File: config.mk
export PLATFORM = asap7
export DESIGN_NAME = demux_route_ctrl
export DESIGN_NICKNAME = d
export VERILOG_FILES = /design/src/rtl/demux_ctrl_pkg.sv /design/src/rtl/demux_1_n.sv /design/src/rtl/demux_route_ctrl.sv
export SDC_FILE = /design/constraint.sdc
export NUM_CORES = 1
export LEC_CHECK = 0
export ABC_AREA = 1
export BUFFER_PORTS_ARGS = -buffer_cell BUFx2_ASAP7_75t_R
export CAP_MARGIN = 10
export CORE_ASPECT_RATIO = 0.75
export CORE_UTILIZATION = 48
export CORNER = BC
export DETAILED_ROUTE_END_ITERATION = 7
export PLACE_DENSITY = 0.76
export REMOVE_ABC_BUFFERS = 1
export SYNTH_ARGS = -nofsm -noshare
export SYNTH_HDL_FRONTEND = slang
export SYNTH_SLANG_ARGS = --single-unit
File: constraint.sdc
# times in ps, capacitances in fF
create_clock -name clk -period 390 [get_ports clk]
set_clock_uncertainty 5 [all_clocks]
set_input_delay 78 -clock clk [delete_from_list [all_inputs] [get_ports clk]]
set_output_delay 78 -clock clk [all_outputs]
set_load 0.5 [all_outputs]
File: src/rtl/demux_ctrl_pkg.sv
// demux_ctrl_pkg
//   Shared definitions for the packet demux controller: the controller FSM
//   state type, its width, and the default stall-timeout length.
//   Imported by demux_route_ctrl.
package demux_ctrl_pkg;

   localparam int STATE_W = 2;

   // IDLE    : waiting for a packet header beat
   // FWD     : forwarding body beats into the hold register
   // LAST    : last beat accepted, waiting for it to leave
   // DISCARD : dropping the remainder of a badly addressed packet
   typedef enum logic [STATE_W-1:0] {
      IDLE    = 2'd0,
      FWD     = 2'd1,
      LAST    = 2'd2,
      DISCARD = 2'd3
   } state_t;

   localparam int DEF_TMO = 15;

endpackage

File: src/rtl/demux_1_n.sv
// demux_1_n
//   Combinational 1-to-NOUT steering of the valid bit by the select.
//   Data is broadcast unchanged to every consumer.
// Ports
//   sel        in   SELW   output select
//   valid      in   1      valid to steer
//   data       in   DW     beat data
//   out_valid  out  NOUT   one-hot valid (bit sel only)
//   out_data   out  DW     broadcast data
module demux_1_n #(
   parameter int DW   = 8,
   parameter int NOUT = 2,
   parameter int SELW = 1
) (
   input  logic [SELW-1:0] sel,
   input  logic            valid,
   input  logic [DW-1:0]   data,
   output logic [NOUT-1:0] out_valid,
   output logic [DW-1:0]   out_data
);

   generate
      for (genvar gi = 0; gi < NOUT; gi++) begin : g_out
         assign out_valid[gi] = valid & (32'(sel) == 32'(gi));
      end
   endgenerate

   assign out_data = data;

endmodule

File: src/rtl/demux_route_ctrl.sv
// demux_route_ctrl
//   Packet-level sequencer for a 1-to-NOUT demux. Takes a valid/ready beat
//   stream, latches the destination from the header beat and holds the
//   select for the whole packet; the select is released only after the last
//   beat has left the one-entry hold register. Badly addressed packets are
//   dropped with a one-cycle err pulse.
//   Optional feature macro: DEMUX_TIMEOUT_EN -- drop a beat that has been
//   stalled by its consumer for TMO consecutive cycles.
// Ports
//   clk        in   1      clock, rising edge
//   rst        in   1      asynchronous reset, active-high
//   in_data    in   DW     input beat data
//   in_dest    in   SELW   destination, sampled on the header beat only
//   in_last    in   1      final beat of a packet
//   in_valid   in   1      input beat valid
//   in_ready   out  1      controller can take a beat
//   out_sel    out  SELW   demux select, held for the whole packet
//   out_data   out  DW     registered beat data
//   out_valid  out  NOUT   one-hot valid at bit out_sel
//   out_ready  in   NOUT   per-output ready
//   busy       out  1      packet in flight
//   err        out  1      one-cycle pulse: bad dest or timeout drop
module demux_route_ctrl
   import demux_ctrl_pkg::*;
#(
   parameter int DW   = 8,
   parameter int NOUT = 2,
   parameter int SELW = 1,
   parameter int TMO  = DEF_TMO
) (
   input  logic            clk,
   input  logic            rst,
   input  logic [DW-1:0]   in_data,
   input  logic [SELW-1:0] in_dest,
   input  logic            in_last,
   input  logic            in_valid,
   output logic            in_ready,
   output logic [SELW-1:0] out_sel,
   output logic [DW-1:0]   out_data,
   output logic [NOUT-1:0] out_valid,
   input  logic [NOUT-1:0] out_ready,
   output logic            busy,
   output logic            err
);

   state_t          state_reg;
   logic [SELW-1:0] sel_reg;
   logic [DW-1:0]   data_reg;
   logic            valid_reg;
   logic            err_reg;
   logic            en_reg;      // holds in_ready low until the first edge after reset

   logic [NOUT-1:0] valid_vec;
   logic [DW-1:0]   data_fan;
   logic            drain;
   logic            xfer;
   logic            dest_ok;
   logic            tmo_hit;

   demux_1_n #(
      .DW   (DW),
      .NOUT (NOUT),
      .SELW (SELW)
   ) u_demux (
      .sel       (sel_reg),
      .valid     (valid_reg),
      .data      (data_reg),
      .out_valid (valid_vec),
      .out_data  (data_fan)
   );

   assign out_valid = valid_vec;
   assign out_data  = data_fan;
   assign out_sel   = sel_reg;
   assign busy      = (state_reg != IDLE);
   assign err       = err_reg;

   // valid_vec is one-hot at sel_reg, so this is out_ready[out_sel] gated by
   // a held beat, and readies of non-selected outputs never contribute.
   assign drain   = |(valid_vec & out_ready);
   assign dest_ok = (32'(in_dest) < 32'(NOUT));
   assign xfer    = in_valid & in_ready;

   always_comb begin
      in_ready = 1'b0;
      if (en_reg) begin
         if (state_reg == DISCARD)
            in_ready = 1'b1;
         else if (state_reg != LAST)
            in_ready = ~valid_reg | drain;
      end
   end

`ifdef DEMUX_TIMEOUT_EN
   localparam int CNTW = (TMO > 1) ? $clog2(TMO + 1) : 1;

   logic [CNTW-1:0] stall_cnt_reg;

   // Fires on the TMO-th consecutive stalled cycle of a held beat.
   assign tmo_hit = valid_reg & ~drain & (32'(stall_cnt_reg) == 32'(TMO - 1));

   always_ff @(posedge clk or posedge rst) begin
      if (rst)
         stall_cnt_reg <= '0;
      else if (!valid_reg || drain || tmo_hit)
         stall_cnt_reg <= '0;
      else
         stall_cnt_reg <= stall_cnt_reg + 1'b1;
   end
`else
   logic [31:0] tmo_unused;

   assign tmo_hit    = 1'b0;
   assign tmo_unused = 32'(TMO);
`endif

   always_ff @(posedge clk or posedge rst) begin
      if (rst) begin
         state_reg <= IDLE;
         sel_reg   <= '0;
         data_reg  <= '0;
         valid_reg <= 1'b0;
         err_reg   <= 1'b0;
         en_reg    <= 1'b0;
      end else begin
         en_reg  <= 1'b1;
         err_reg <= 1'b0;
         case (state_reg)
            IDLE: begin
               // Hold register is always empty here, so the select may move.
               if (xfer) begin
                  if (dest_ok) begin
                     sel_reg   <= in_dest;
                     data_reg  <= in_data;
                     valid_reg <= 1'b1;
                     state_reg <= in_last ? LAST : FWD;
                  end else begin
                     err_reg   <= 1'b1;
                     state_reg <= in_last ? IDLE : DISCARD;
                  end
               end
            end
            FWD: begin
               // A load replaces the beat draining on the same edge: no bubble.
               if (xfer) begin
                  data_reg  <= in_data;
                  valid_reg <= 1'b1;
                  if (in_last)
                     state_reg <= LAST;
               end else if (drain || tmo_hit) begin
                  valid_reg <= 1'b0;
               end
               if (tmo_hit)
                  err_reg <= 1'b1;
            end
            LAST: begin
               if (drain || tmo_hit) begin
                  valid_reg <= 1'b0;
                  err_reg   <= tmo_hit;
                  state_reg <= IDLE;
               end
            end
            DISCARD: begin
               if (xfer && in_last)
                  state_reg <= IDLE;
            end
            default: state_reg <= IDLE;
         endcase
      end
   end

endmodule

## Word level (Yosys, flattened, before mapping)

Cells that the tools add are included.

| word-level totals | value |
|---|---|
| bits in registers | 13 |
| input port bits | 15 |

| cells by class | value |
|---|---|
| equality and inequality tests | 10 |
| multiplexer cells | 16 |
| bitwise operators | 7 |
| reductions and logical operators | 11 |

Operators with widths:

| operator | number |
|---|---|
| two-way mux 8 bit | 2 |
| two-way mux 2 bit | 6 |
| != test 2 bit (second input constant) | 5 |
| one-hot mux 2 bit (4 select lines) | 1 |
| two-way mux 1 bit | 6 |
| AND reduction 2 bit | 3 |
| AND reduction 5 bit | 1 |
| equality test 2 bit (second input constant) | 2 |
| != test 2 x 1 -> 1 bit (second input constant) | 2 |
| nonzero test 2 bit | 2 |
| OR reduction 2 bit | 2 |
| bitwise AND 1 bit | 3 |
| one-hot mux 1 bit (3 select lines) | 1 |
| nonzero test 3 bit | 1 |
| bitwise AND 2 bit | 1 |
| equality test 2 x 1 -> 1 bit (second input constant) | 1 |
| zero test 2 bit | 1 |
| NOT 1 bit | 2 |
| logical AND 1 bit | 1 |
| OR 1 bit | 1 |

## Logic depth before layout (Yosys ltp)

| depth | value |
|---|---|
| word-level depth | 12 |
| gate-level depth with buffers | 9 |
| depth with buffers taken out | 8 |

## Modules after synthesis

From an unflattened synthesis, not the netlist that was laid out.

| second synthesis, totals | value |
|---|---|
| cell total of the unflattened synthesis | 93 |
| area, all modules | 11.460 um2 |

Modules (own cells, without submodules):

| module | times used | cells an instance | area each (um2) |
|---|---|---|---|
| demux_route_ctrl | 1 | 82 | 10.643 |
| demux_1_n | 1 | 11 | 0.816 |

## Worst setup path before layout

OpenSTA, ideal clock, no wires.

| timing path | value |
|---|---|
| kind | in2out |
| from | input out_ready[0] |
| to | output in_ready |
| data arrival time | 133.9 ps |
| data required time | 307.0 ps |
| setup slack | 173.1 ps |
| stages | 4 |
| buffers on the path | 0 |
| cell sequence | NAND3x1 -> NAND2x1 -> OAI21x1 -> INVx1 |

| on the way | value |
|---|---|
| cells in the longest elaborated chain, start to end | 6 |

Ends and longest elaborated chain:

| item | line | source |
|---|---|---|
| start, declared | demux_route_ctrl.sv:41 | `input logic [NOUT-1:0] out_ready,` |
| bitwise AND 2 bit | demux_route_ctrl.sv:80 | `assign drain = \|(valid_vec & out_ready);` |
| OR reduction 2 bit | demux_route_ctrl.sv:80 |  |
| OR 1 bit | demux_route_ctrl.sv:90 | `in_ready = ~valid_reg \| drain;` |
| two-way mux 1 bit | demux_route_ctrl.sv:89 | `else if (state_reg != LAST)` |
| two-way mux 1 bit | demux_route_ctrl.sv:87 | `if (state_reg == DISCARD)` |
| two-way mux 1 bit | demux_route_ctrl.sv:86 | `if (en_reg) begin` |
| end, declared | demux_route_ctrl.sv:37 | `output logic in_ready,` |

Every way passes these cells.

## Worst setup path in the final report

| timing path | value |
|---|---|
| from | register valid_reg |
| to | output in_ready |

| on the way | value |
|---|---|
| cells in the longest elaborated chain, start to end | 7 |
| elaborated cells on any way between the ends | 9 |
| classes of those cells | 3 x mux; 5 x bitwise; 1 x reduce/logical |

Ends and longest elaborated chain:

| item | line | source |
|---|---|---|
| start, declared | demux_route_ctrl.sv:49 | `logic valid_reg;` |
| start signal, assigned | demux_route_ctrl.sv:122 | `valid_reg <= 1'b0;` |
| start signal, assigned | demux_route_ctrl.sv:135 | `valid_reg <= 1'b1;` |
| start signal, assigned | demux_route_ctrl.sv:147 | `valid_reg <= 1'b1;` |
| bitwise AND 1 bit | demux_1_n.sv:24 | `assign out_valid[gi] = valid & (32'(sel) == 32'(gi));` |
| bitwise AND 2 bit | demux_route_ctrl.sv:80 |  |
| OR reduction 2 bit | demux_route_ctrl.sv:80 |  |
| OR 1 bit (*) | demux_route_ctrl.sv:90 |  |
| two-way mux 1 bit (*) | demux_route_ctrl.sv:89 |  |
| two-way mux 1 bit (*) | demux_route_ctrl.sv:87 |  |
| two-way mux 1 bit (*) | demux_route_ctrl.sv:86 |  |

Mark *: on every way between the ends. The rest lies on a longest branch, timed or not.

==> impl_results.md <==
* Fin cells at 154
* Chip width at 7.702 µm
* Crit end category: output pin
* Clock share of power at 9.3%
* Deepest clock path buffer count at 2
* Area grow syn2layout at 27.77%
* CP peak stage delay at between 60 and 70 ps
* Top_reg_cell synth: DFFASRHQNx1
* Nets at 140
* GRT Total Usage at 5.166%
* Fin. max-slew vios at 0
* Share of the synthesized area in the top cell type at 42.09%
* Critical path's top delay family: flip-flops
* Die height at 6.277 µm
* Crit path kind: reg2out
* Routed wire length at 185 µm
* Power Total at 0.0003130 W
* # DRC at 0
* Leak at 6.658 nW
* Number of distinct library cells after synthesis at 19
* Largest net degree at the start of global routing at 18
* Unrepaired setup endpoints after global routing: false
* Seq cells post-synth at 13
* P_sw at ~0.00013 W
* Largest register FFs at 8
* Final hold violation count at 0
* Synthesized cell area at 11.71 µm²
* Filler instances at approximately 140
* Async SR Flop Fraction at 100.0%
* Max-Slew Margin vs Limit at 75.60%
* Synth warn at 1
* Antenna-violating nets left at 0
* Post-CTS Resized at 0
* DIE AREA at just under 50 µm²
* Crit Path Max Fanout at 4
* Num rows at 15
* Comb pwr share at a little over half
* Seq pwr share at about 36%
* Vias in the first global route at 770
* Share of layout cells above drive strength 1 at between 40% and 50%
* Fin util at 65.14%
* Power per standard cell area at 20920 nW/µm²
* Crit-path slowest cell: DFFASRHQNx1
* Fin crit share at 68.45%
* Cells after Synth at 84
* Synth area leaders: DFFASRHQNx1, NOR2x1, AO21x2
* Worst-Skew Late Latency at 30 ps
* Buffers on Ports at 27
* Number of CTS-inserted buffers at 3
* Tightest Pin Transition at 78.09 ps
* First-pass GRT wire length at 323 µm
* Sum of buffers and inverters on the critical path at 3
* Net Sw Frac at between 40% and 50%
* Fmax at 3746 MHz
* Post-Place Cells at 150
* Crit path arrival time at 184 ps
* CP startpoint kind: flop
* Sum Neg Setup Slack at 0 ps
* Postcts setup bufs at 0
* MaxCap Viol Count at 0
* Wirelength per Cell at 1.201 µm
* CP most frequent cell: INVx1
* Detailed-placement wirelength estimate at 157.3 µm
* Global route overflow at 0
* CORE AREA at approximately 23 µm²
* # hold bufs at CTS at 0
* Via density per instance at 5.078
* Status: complete, no violations
* Crit-path cells: INVx1 > NAND3x1 > NAND2x1 > OAI21x1 > INVx1 > BUFx2
* Mean post-synth cell area at 0.1394 µm²
* DR pass1 iterations at 2
* Ports at 29
* Setup violators final at 0
* Post-layout min period at between 200 and 300 ps
* 1st-iter DRT viols at 39
* Global placement routability congestion at 0.4671
* Synth area leader: DFFASRHQNx1
* Vias post-DR at about 780
* Root Driver: BUFx2
* CTS HTree Levels at 1
* Starting Density at 50.99%
* CTS tree: done
* Sequential fraction of the synthesis area at 42.09%
* Worst Hold Class: reg2reg
* Sink Count at 13
* Worst VDD drop at roughly 8000 µV
* Clock slew at reported path FFs at approximately 17 ps
* Int Pwr at 0.0001817 W
* N_diodes at 0
* Critical path required time at 307 ps
[logic make-up (layout without fill, tap and decap cells)]
logic type      count (synthesis)  count (layout)  share of synthesized area [%]
simple gates                   26              26                          26.65
buf+inv                        22              49                          11.46
compound gates                 21              21                          19.05
flops                          13              13                          42.09
other cells                     2              15                         0.7472
[area by class of cell]
cell class                      instances  area (µm²)  share of cell area [%]
Tie cell                               15      0.6561                   4.386
Multi-Input combinational cell         47       5.351                   35.77
Sequential cell                        13       4.928                   32.94
Timing Repair Buffer                   27       1.968                   13.16
Tap cell                               30      0.8748                   5.848
Inverter                               18      0.8894                   5.945
Clock buffer                            4      0.2916                   1.949
[metrics by stage]
step                      setup slack, ps  area (µm²)  hold WS, ps
after floorplan                     173.1       11.82        48.08
after global placement              144.1       14.67        49.15
after detailed placement            141.4       14.67        49.47
after CTS                           121.6       14.96        49.83
after global routing                113.9       14.96        50.86
final                               123.0       14.96        49.63
[worst paths after layout]
path	startpoint	endpoint	slack, ps	cells past startpoint
max reg2reg	state_reg[1]$_DFFE_PP0P_	data_reg[5]$_DFFE_PP0P_	178	6
min	data_reg[0]$_DFFE_PP0P_	data_reg[0]$_DFFE_PP0P_	50	2
min reg2reg	data_reg[0]$_DFFE_PP0P_	data_reg[0]$_DFFE_PP0P_	50	2
max in group asynchronous	rst	valid_reg$_DFFE_PP0P_	308	2
max	valid_reg$_DFFE_PP0P_	in_ready	123	6
min in group asynchronous	rst	data_reg[0]$_DFFE_PP0P_	58	2
[worst reg2reg max path, stage by stage, from the launching register on]
cell         delay [ps]
DFFASRHQNx1          70
INVx8                19
NOR2x2               13
NAND3x2              19
NAND3x2              15
NOR2x2               32
AO21x2               27
[cell usage after synthesis (2+ instances only)]
master and number:
NAND3x2 2, NAND2x1 3, OAI21x1 5, NOR2x2 4, AO21x1 2, NAND3x1 2
INVx1 17, AOI21x1 3, AO21x2 9, DFFASRHQNx1 13, BUFx6f 2, OA21x2 2
NOR2x1 14
[layout by cell type (no fill, tap or decap)]
| cell type | count |
|---|---|
| DFFASRHQNx1 | 13 |
| NAND3x2 | 2 |
| INVx8 | 1 |
| TIELOx1 | 1 |
| AO21x1 | 2 |
| OA21x2 | 2 |
| NOR2x2 | 4 |
| NAND3x1 | 2 |
| TIEHIx1 | 14 |
| OAI21x1 | 5 |
| INVx1 | 17 |
| BUFx2 | 31 |
| NAND2x1 | 3 |
| AOI21x1 | 3 |
| NAND2x2 | 1 |
| NOR2x1 | 14 |
| AO21x2 | 9 |
[power groups by stage]
stage / clock network [W] / registers (W) / logic [W]
floorplan: 0 / 0.000112 / 0.000131
finish: 0.0000292 / 0.000113 / 0.000171
global route: 0.0000313 / 0.000115 / 0.000180
detailed placement: 0 / 0.000114 / 0.000172
global placement: 0 / 0.000114 / 0.000170
CTS: 0.0000299 / 0.000113 / 0.000173
[metal layers]
layer	GRT usage [%]	up-vias	routed length (µm)
M7	0	-	0
M6	0	0	0
M5	3.106	0	16
M4	3.002	19	18
M3	8.540	43	85
M2	11.18	404	65
M1	-	316	-
Note: power is estimated with default switching activity, not from simulation.
